[config.mk]
export PLATFORM = ihp-sg13g2
export DESIGN_NAME = datapath_ctrl
export DESIGN_NICKNAME = d
export VERILOG_FILES = /design/src/rtl/datapath_ctrl.sv
export SDC_FILE = /design/constraint.sdc
export NUM_CORES = 1
export LEC_CHECK = 0
export ABC_AREA = 0
export BUFFER_PORTS_ARGS = -buffer_cell sg13g2_buf_1
export CORE_ASPECT_RATIO = 1.4
export CORE_UTILIZATION = 55
export CTS_CLUSTER_DIAMETER = 50
export DETAILED_ROUTE_END_ITERATION = 12
export PLACE_DENSITY = 0.91
export SKIP_CTS_REPAIR_TIMING = 1
export SKIP_LAST_GASP = 1
export SLEW_MARGIN = 20
export SYNTH_ARGS = -nofsm -noshare
export SYNTH_HDL_FRONTEND = slang
export SYNTH_SLANG_ARGS = --single-unit
export TNS_END_PERCENT = 30
[constraint.sdc]
create_clock -name clk -period 1.8 [get_ports clk]
set_input_delay 0.09 -clock clk [delete_from_list [all_inputs] [get_ports clk]]
set_output_delay 0.09 -clock clk [all_outputs]
set_load 0.01 [all_outputs]
[src/rtl/datapath_ctrl.sv]
// Sequencing controller for an external double/subtract datapath: loads operands,
// steers the datapath mux/op selects, and captures the datapath result.
module datapath_ctrl #(
    parameter int unsigned W = 16
) (
    input  logic         clk,
    input  logic         rst_n,
    input  logic         start,
    input  logic [1:0]   op,
    input  logic [3:0]   len,
    input  logic         in_valid,
    input  logic [W-1:0] in_data,
    output logic         in_ready,
    output logic [W-1:0] dp_in,
    output logic         sel_1_2,
    output logic         sel_3,
    input  logic [W-1:0] dp_out,
    output logic         busy,
    output logic         done,
    output logic         err,
    output logic [W-1:0] result
);

    typedef enum logic [1:0] {
        IDLE,
        LOAD,
        RUN,
        DONE
    } state_t;

    typedef enum logic [1:0] {
        OP_DOUBLE = 2'b00,
        OP_POW    = 2'b01,
        OP_CLEAR  = 2'b10,
        OP_RSVD   = 2'b11
    } op_t;

    state_t       state_q, state_d;
    op_t          op_q, op_d;
    logic [3:0]   len_q, len_d;
    logic [3:0]   beat_q, beat_d;
    logic [5:0]   run_q, run_d;
    logic         err_q, err_d;
    logic [W-1:0] dp_in_q, dp_in_d;
    logic [W-1:0] result_q, result_d;
    logic         run_last;

    assign dp_in  = dp_in_q;
    assign result = result_q;

    always_comb begin
        state_d  = state_q;
        op_d     = op_q;
        len_d    = len_q;
        beat_d   = beat_q;
        run_d    = run_q;
        err_d    = err_q;
        dp_in_d  = dp_in_q;
        result_d = result_q;
        run_last = 1'b0;
        in_ready = 1'b0;
        sel_1_2  = 1'b0;
        sel_3    = 1'b0;
        busy     = (state_q != IDLE);
        done     = 1'b0;
        err      = 1'b0;

        case (state_q)
            IDLE: begin
                if (start) begin
                    op_d   = op_t'(op);
                    len_d  = len;
                    beat_d = '0;
                    run_d  = '0;
                    err_d  = 1'b0;
                    if ((op_t'(op) == OP_DOUBLE || op_t'(op) == OP_POW) && len != 4'd0) begin
                        state_d = LOAD;
                    end else if (op_t'(op) == OP_CLEAR) begin
                        state_d = RUN;
                    end else begin
                        state_d = DONE;
                        err_d   = 1'b1;
                    end
                end
            end

            LOAD: begin
                in_ready = 1'b1;
                if (in_valid) begin
                    dp_in_d = in_data;
                    beat_d  = beat_q + 4'd1;
                    if (op_q == OP_POW || beat_q == len_q - 4'd1) begin
                        state_d = RUN;
                        run_d   = '0;
                    end
                end
            end

            RUN: begin
                run_d = run_q + 6'd1;
                // The datapath's feedback loop is two registers deep, so each
                // POW doubling costs two RUN cycles after a two-cycle fill.
                case (op_q)
                    OP_DOUBLE: run_last = (run_q == 6'd2);
                    OP_POW: begin
                        sel_1_2  = (run_q >= 6'd2);
                        run_last = (run_q == {1'b0, len_q, 1'b0});
                    end
                    OP_CLEAR: begin
                        sel_1_2  = (run_q < 6'd2);
                        sel_3    = (run_q < 6'd2);
                        run_last = (run_q == 6'd2);
                    end
                    default: run_last = 1'b1;
                endcase
                if (run_last) begin
                    result_d = dp_out;
                    state_d  = DONE;
                end
            end

            DONE: begin
                done    = 1'b1;
                err     = err_q;
                state_d = IDLE;
            end

            default: state_d = IDLE;
        endcase
    end

    always_ff @(posedge clk) begin
        if (!rst_n) begin
            state_q  <= IDLE;
            op_q     <= OP_DOUBLE;
            len_q    <= '0;
            beat_q   <= '0;
            run_q    <= '0;
            err_q    <= 1'b0;
            dp_in_q  <= '0;
            result_q <= '0;
        end else begin
            state_q  <= state_d;
            op_q     <= op_d;
            len_q    <= len_d;
            beat_q   <= beat_d;
            run_q    <= run_d;
            err_q    <= err_d;
            dp_in_q  <= dp_in_d;
            result_q <= result_d;
        end
    end

endmodule

==> impl_metrics.yaml, run 1 <==
synth:
  ys_top_cells_by_area: "dfrbpq_1 51%, and2_1 7.8%, nand2_1 7.8%"
  ys_seq_area_share_pct: 51.3
  syn_area_per_cell_um2: 16.5
  synth_flop_cell: "dfrbpq_1"
  syn_inst: 295
  synth_seq_cells: 51
  yosysTopAreaCell: "dfrbpq_1"
  yosysMostFrequentCell: "nand2_1"
  synth_cell_types: 28
  yosys_warnings: 1
  synth_common_cells: "52 x nand2_1, 51 x dfrbpq_1, 42 x and2_1"
  syn_area_um2: 4870
  yosys.area.top_type_share_pct: 51.3
die:
  io_pins: 80
  num_rows: 29
  coreArea_um2: 8680
  fp.dieW_um: 115
  die-area_um2: 16800
  fp.dieH_um: 146
  nWellTaps: 0
  initial_utilization_pct: 56.1
cells_and_area:
  antennaDiodeCount: 0
  final_core_util_pct: 69.1
  nets: 484
  final_layout_size_suffix_gt1_share_pct: 2.70
  syn_to_final_growth_pct: 23.3
  stdcell_count: 445
grt:
  grt.overflow.total: 0
  grt_max_degree: 9
  grt_pass1_vias: 2480
  grt_usage_pct: 8.18
  antenna_found_initial: 0
  grt_pass1_wl_um: 15400
clock_network:
  root_buffer: "buf_4"
  clkTransAtPathRegs_ps: 50
  clock-sinks: 51
  worstSkewPairLatency_ps: 230
  cts_tree: "done"
  clk_path_buf_depth: 2
  htreeDepth: 3
  cts_inserted_buffers: 9
sta:
  timing.final.crit_share_pct: 71.8
  slew-limit-headroom_pct: 84.2
  grt_setup_unrepaired: "false"
  setup_tns_ps: 0
  min_period_ps: 1290
  drv_slew: 0
  drv_fanout: 0
  finalSetupViolCount: 0
  fmax_mhz: 774
  skew_ps: 5.32
  worst_slack_ps: 508
  hold_violations: 0
  worst_pin_slew_ps: 395
pwr:
  power_switching_share_pct: 17.4
  p_seq_share_pct: 71.3
  switchingPower_mw: 0.392
  irDropWorstVdd_mv: 2.31
  leakage_nw: 193
  p_per_area_nw_per_um2: 374
  internal-power_mw: 1.85
  combPwrFrac_pct: 9.2
  power_mw: 2.25
  p_clk_share_pct: 19.5
min_path:
  hold_class: "input port to flip-flop"
  min_from: "in_data[11]"
detailed_routing:
  dr.pass1.iters: 4
  finalWirelength_um: 9550
  vias: 2399
  ant_nets: 0
  drc: 0
  wire_per_inst_um: 21.5
  routed_via_density: 5.39
  drt_iter0_drc: 130
critical_path:
  crit_type: "flip-flop to flip-flop"
  crit_path_start_kind: "flip-flop"
  critPathCaptureType: "flip-flop"
  critPathTopFamily: "flip-flops"
  cp_max_fo: 7
  worstSetupStartpoint: "len_q[0]"
  r2r_slack_ps: 510
  worstPathRequired_ps: 1920
  crit_path_cell_trace: "xor2_1 -> nor3_1 -> a221oi_1 -> nor2_2 -> buf_1 -> mux2_1"
  crit_slowest_cell: "dfrbpq_1"
  cp_num_buf_inv: 1
  reg2reg_from: "len_q[0]"
  cp_slowest_stage_delay_ps: 250
  worstPathArrival_ps: 1410
placed_design:
  gp_congestion: 0.556
  placed_cells: 430
  post-place-ws_ps: 519
  io_buffer_count: 79
  hpwl_um: 7840
run_status:
  status: "finished clean"
flow_run:
  maxCapViolations: 0
==> layout make-up <==
class / instances / area, um2
Inverter: 9 / 49.0
Timing Repair Buffer: 101 / 742
Fill cell: 429 / 2680
Sequential cell: 51 / 2500
Clock buffer: 9 / 131
Multi-Input combinational cell: 219 / 2180
Clock inverter: 5 / 27.2
Tie cell: 51 / 370
==> stage by stage <==
step | hold WS [ps] | cell area [um2]
2_1_floorplan | 196 | 5230
3_3_place_gp | 256 | 5830
3_5_place_dp | 262 | 5830
4_1_cts | 7.98 | 5980
5_1_grt | 2.04 | 6000
6_report | 21.9 | 6000
==> flip-flops by register name, indices dropped and copies added (netlist names) <==
signal	count
op_q	2
state_q	2
len_q	4
run_q	6
result	16
err_q	1
beat_q	4
dp_in	16
==> routing by layer <==
metal	share of wire, %	track usage, %	up-vias	routed length, um
Metal5	0.40	0	-	38
Metal4	6.4	0.628	4	612
Metal3	41	11.7	85	3910
Metal2	52	21.3	1041	4990
Metal1	-	-	1269	-
==> power by group through the flow <==
stage                     registers, mW  logic, mW  clock network, mW
after floorplan                    1.62      0.132                  0
after global placement             1.62      0.195                  0
after detailed placement           1.62      0.201                  0
after CTS                          1.60      0.203              0.451
after global routing               1.60      0.233              0.493
final                              1.60      0.206              0.438
==> logic make-up (layout without fill, tap and decap cells) <==
family	count (synthesis)	after routing	synth area share (%)
compound gates	42	42	8.24
xor+xnor	14	14	4.17
buf+inv	24	124	3.69
flops	51	51	51.3
mux	17	17	6.34
other cells	1	51	0.149
simple gates	146	146	26.1
==> worst paths after layout <==
path | cells past startpoint | to
worst max-delay path | 6 | result[15]
worst min-delay path | 3 | dp_in[11]
worst max register to register | 6 | result[15]
worst min register to register | 2 | dp_in[11]
==> tightest hold or removal path, delay by kind of cell <==
kind            cells  cell delay, ps
buf+inv             1              50
simple gates        1              30
compound gates      1              50
==> cell usage in the layout, fill, tap and decap left out <==
cell | synthesis | final
a21o_1 | 1 | 1
a21oi_1 | 29 | 29
a221oi_1 | 3 | 3
and2_1 | 42 | 42
and3_1 | 2 | 2
buf_1 | 11 | 100
buf_4 | 0 | 9
dfrbpq_1 | 51 | 51
dlygate4sd3_1 | 0 | 1
inv_1 | 9 | 14
mux2_1 | 17 | 17
nand2_1 | 52 | 52
nand2b_1 | 4 | 4
nand3_1 | 12 | 12
nand3b_1 | 4 | 4
nand4_1 | 1 | 1
nor2_1 | 8 | 8
nor2_2 | 2 | 2
nor2b_1 | 4 | 4
nor3_1 | 6 | 6
nor4_1 | 4 | 4
nor4_2 | 1 | 1
o21ai_1 | 9 | 9
or2_1 | 2 | 2
or3_1 | 2 | 2
tiehi | 1 | 51
xnor2_1 | 6 | 6
xor2_1 | 8 | 8
Note: power is estimated with default switching activity, not from simulation.
==> run 2: changes to the inputs <==
--- a/config.mk
+++ b/config.mk
@@ -8,10 +8,10 @@
 export ABC_AREA = 0
 export BUFFER_PORTS_ARGS = -buffer_cell sg13g2_buf_1
 export CORE_ASPECT_RATIO = 1.4
-export CORE_UTILIZATION = 55
+export CORE_UTILIZATION = 53
 export CTS_CLUSTER_DIAMETER = 50
 export DETAILED_ROUTE_END_ITERATION = 12
-export PLACE_DENSITY = 0.91
+export PLACE_DENSITY = 0.88
 export SKIP_CTS_REPAIR_TIMING = 1
 export SKIP_LAST_GASP = 1
 export SLEW_MARGIN = 20
==> constraint.sdc (replaced) <==
create_clock -name clk -period 1.2 [get_ports clk]
set_input_delay 0.06 -clock clk [delete_from_list [all_inputs] [get_ports clk]]
set_output_delay 0.06 -clock clk [all_outputs]
set_load 0.01 [all_outputs]
==> impl_metrics.yaml, run 2 (synthesis results as in run 1) <==
grt:
  grt_max_degree: 9
  grt_usage_pct: 8.18
  grt_pass1_wl_um: 15800
  grt_pass1_vias: 2493
  antenna_found_initial: 0
  grt.overflow.total: 0
clock_network:
  htreeDepth: 3
  cts_inserted_buffers: 9
  clkTransAtPathRegs_ps: 50
  clk_path_buf_depth: 2
  clock-sinks: 51
  worstSkewPairLatency_ps: 240
  cts_tree: "done"
  root_buffer: "buf_4"
placed_design:
  placed_cells: 444
  hpwl_um: 7800
  gp_congestion: 0.546
  io_buffer_count: 79
sta:
  setup_tns_ps: 0
  grt_setup_unrepaired: "true"
  skew_ps: 8.49
  drv_fanout: 0
  timing.final.crit_share_pct: 97.8
  finalSetupViolCount: 0
  fmax_mhz: 852
  hold_violations: 0
  slew-limit-headroom_pct: 91.6
  min_period_ps: 1170
  drv_slew: 0
  worst_pin_slew_ps: 211
die:
  num_rows: 29
  io_pins: 80
  coreArea_um2: 8840
  nWellTaps: 0
  initial_utilization_pct: 55.1
  die-area_um2: 17200
  fp.dieW_um: 116
  fp.dieH_um: 148
critical_path:
  crit_type: "flip-flop to output port"
  worstPathRequired_ps: 1140
  cp_num_buf_inv: 1
  crit_path_cell_trace: "or3_1 -> nor3_2 -> mux2_1 -> nor2_1 -> buf_1"
  critPathTopFamily: "simple AND/OR/NAND/NOR gates"
  cp_slowest_stage_delay_ps: 210
  critPathCaptureType: "output port"
  cp_max_fo: 4
  r2r_slack_ps: 30
  worstPathArrival_ps: 1110
  crit_slowest_cell: "dfrbpq_2"
  crit_path_start_kind: "flip-flop"
cells_and_area:
  final_cell_mix: "111 x buf_1, 52 x nand2_1, 51 x tiehi, 42 x and2_1, 40 x dfrbpq_1"
  final_layout_size_suffix_gt1_share_pct: 6.89
  antennaDiodeCount: 0
  stdcell_count: 479
  nets: 518
  fillCellCount: 392
  syn_to_final_growth_pct: 33.6
  final_common_cell: "buf_1"
min_path:
  hold_class: "input port to flip-flop"
pwr:
  leakage_nw: 186
  p_clk_share_pct: 19.7
  internal-power_mw: 2.83
  combPwrFrac_pct: 10.8
  p_seq_share_pct: 69.5
  switchingPower_mw: 0.624
  irDropWorstVdd_mv: 6.85
  power_switching_share_pct: 18.1
  p_per_area_nw_per_um2: 531
detailed_routing:
  wirelength_metal2_um: 5960
  wire_per_inst_um: 21.9
  ant_nets: 0
  wl_metal4_um: 373
  finalWirelength_um: 10500
  routed_via_density: 5.30
  metal3_length_um: 4160
  drc: 0
  vias: 2540
  drt_iter0_drc: 127
  dr.pass1.iters: 4
run_status:
  status: "finished clean"
flow_run:
  maxCapViolations: 0
run 2: power groups by stage:
stage | Sequential (mW) | Clock (mW) | Combinational, mW
floorplan | 2.43 | 0 | 0.198
global placement | 2.43 | 0 | 0.308
detailed placement | 2.43 | 0 | 0.316
CTS | 2.40 | 0.695 | 0.318
global route | 2.40 | 0.756 | 0.415
finish | 2.40 | 0.679 | 0.374
run 2: path summary, 6_finish.rpt:
| check | start | endpoint | cells after the start |
|---|---|---|---|
| max | run_q[2] | sel_1_2 | 5 |
| min | len[3] | len_q[3] | 3 |
| max reg2reg | run_q[2] | result[2] | 6 |
| min reg2reg | dp_in[10] | dp_in[10] | 2 |
run 2: per-stage QoR:
stage               area [um2]  setup slack [ps]  util (%)  power, mW  hold slack (ps)
global route              6500             -60.8      73.6       3.58            -4.55
CTS                       6090             -78.6      68.9       3.41            -27.3
global placement          5930              73.6      67.1       2.74              224
floorplan                 5230              54.1         -       2.62              166
detailed placement        5930              18.6      67.1       2.75              229
finish                    6500              25.9      73.6       3.45             4.15
run 2: cell type report:
cell class | instances | area [um2] | area share, %
sequential | 51 | 2520 | 38.7
multi-input combinational | 219 | 2200 | 33.9
timing repair buffer | 135 | 1200 | 18.5
tie | 51 | 370 | 5.69
clock buffer | 9 | 131 | 2.01
inverter | 9 | 49.0 | 0.753
clock inverter | 5 | 27.2 | 0.418
run 2: tightest hold or removal path, delay by kind of cell:
kind,cells,cell delay [ps]
AOI/OAI and AO/OA,1,50
and+or+nand+nor,1,40
buffers and inverters,1,60
run 2: per-layer routing:
layer   track usage [%]  up-vias  share of wire, %
Metal2             22.7     1137                57
Metal1                -     1332                 -
Metal4            0.113        0               3.6
Metal3             11.5       71                40
Metal5                0        -                 0
==> run 3: changes to the inputs <==
--- a/config.mk
+++ b/config.mk
@@ -12,6 +12,7 @@
 export CTS_CLUSTER_DIAMETER = 50
 export DETAILED_ROUTE_END_ITERATION = 12
 export PLACE_DENSITY = 0.88
+export SETUP_SLACK_MARGIN = 0.15
 export SKIP_CTS_REPAIR_TIMING = 1
 export SKIP_LAST_GASP = 1
 export SLEW_MARGIN = 20
==> impl_metrics.yaml, run 3 (synthesis results as in run 1) <==
run_status:
  status: "finished clean"
grt:
  grt_pass1_wl_um: 15500
  grt_pass1_vias: 2458
  antenna_found_initial: 0
  grt.overflow.total: 0
  grt_max_degree: 9
  grt_usage_pct: 8.12
sta:
  min_period_ps: 1160
  fmax_mhz: 859
  drv_fanout: 0
  skew_ps: 8.44
  timing.final.crit_share_pct: 97.0
  finalSetupViolCount: 0
  slew-limit-headroom_pct: 90.5
  worst_pin_slew_ps: 238
  grt_setup_unrepaired: "true"
  setup_tns_ps: 0
  drv_slew: 0
  hold_violations: 0
detailed_routing:
  routed_via_density: 5.17
  finalWirelength_um: 10200
  ant_nets: 0
  vias: 2452
  wire_per_inst_um: 21.6
  drt_iter0_drc: 177
  drc: 0
  dr.pass1.iters: 4
cells_and_area:
  stdcell_count: 474
  final_layout_size_suffix_gt1_share_pct: 5.91
  final_core_util_pct: 72.8
  final_cell_mix: "109 x buf_1, 52 x nand2_1, 51 x tiehi, 43 x dfrbpq_1, 42 x and2_1"
  design_area_um2: 6440
  nets: 511
  antennaDiodeCount: 0
  final_common_cell: "buf_1"
  fillCellCount: 392
  syn_to_final_growth_pct: 32.2
clock_network:
  cts_inserted_buffers: 9
  htreeDepth: 3
  root_buffer: "buf_4"
  worstSkewPairLatency_ps: 240
  clk_path_buf_depth: 2
  clkTransAtPathRegs_ps: 50
  clock-sinks: 51
  cts_tree: "done"
die:
  fp.dieW_um: 116
  num_rows: 29
  fp.dieH_um: 148
  io_pins: 80
  initial_utilization_pct: 55.1
  die-area_um2: 17200
  nWellTaps: 0
  coreArea_um2: 8840
placed_design:
  place_area_um2: 5970
  gp_congestion: 0.548
  hpwl_um: 8140
  placed_cells: 441
  io_buffer_count: 79
critical_path:
  worstPathArrival_ps: 1280
  critPathCaptureType: "flip-flop"
  crit_path_start_kind: "flip-flop"
  crit_type: "flip-flop to flip-flop"
  cp_max_fo: 8
  worstPathRequired_ps: 1310
pwr:
  irDropWorstVdd_mv: 5.90
  p_per_area_nw_per_um2: 537
  leakage_nw: 189
min_path:
  hold_class: "input port to flip-flop"
flow_run:
  maxCapViolations: 0
## run 3: cell types whose count changed in the layout (fill, tap and decap cells not counted)
| cell | before | now |
|---|---|---|
| dfrbpq_1 | 40 | 43 |
| dfrbpq_2 | 11 | 8 |
| buf_1 | 111 | 109 |
| dlygate4sd3_1 | 17 | 15 |
| buf_2 | 3 | 2 |
| nor3_1 | 3 | 4 |
| nor3_2 | 3 | 2 |
## run 3: path summary, 6_finish.rpt
check | slack (ps) | depth (start not counted) | startpoint | endpoint
worst min register to register | 300 | 2 | dp_in[9] | dp_in[9]
worst max register to register | 40 | 6 | run_q[4] | result[2]
worst max-delay path | 40 | 6 | run_q[4] | result[2]
worst min-delay path | 9 | 3 | in_data[5] | dp_in[5]
## run 3: power breakdown
part	total (mW)	internal [mW]	switching (mW)
Combinational	0.368	0.168	0.199
Clock	0.687	0.308	0.379
Sequential	2.40	2.37	0.0345
## run 3: metrics by stage
step | power, mW | hold slack, ps | worst slack [ps]
2_1_floorplan | 2.63 | 166 | 103
6_report | 3.46 | 8.72 | 36.1
5_1_grt | 3.59 | 0.649 | -36.0
4_1_cts | 3.43 | -20.6 | -31.4
3_5_place_dp | 2.76 | 229 | -1.56
3_3_place_gp | 2.75 | 224 | 68.0
## run 3: worst max-delay path, stage by stage (launching register included)
cell and delay (ps):
dfrbpq_2 210, or3_1 180, nor4_2 100, a221oi_1 90
nor2_2 160, buf_8 130, mux2_1 170
## run 3: layout make-up
| type | instances | area (um2) | share of cell area [%] |
|---|---|---|---|
| flip-flops and latches | 51 | 2510 | 39.0 |
| multi-input cells | 219 | 2200 | 34.1 |
| repair buffers | 128 | 1130 | 17.6 |
| tie cells | 51 | 370 | 5.75 |
| clock buffers | 11 | 145 | 2.26 |
| inverters | 9 | 49.0 | 0.761 |
| clock inverters | 5 | 27.2 | 0.423 |
## run 3: metal layers
layer	GRT usage, %	vias to the layer above	routed length [um]	part of all wire [%]
Metal1	-	1319	-	-
Metal2	21.4	1050	5400	53
Metal3	11.7	79	4230	41
Metal4	0.985	4	594	5.8
Metal5	0	-	1	0.0098
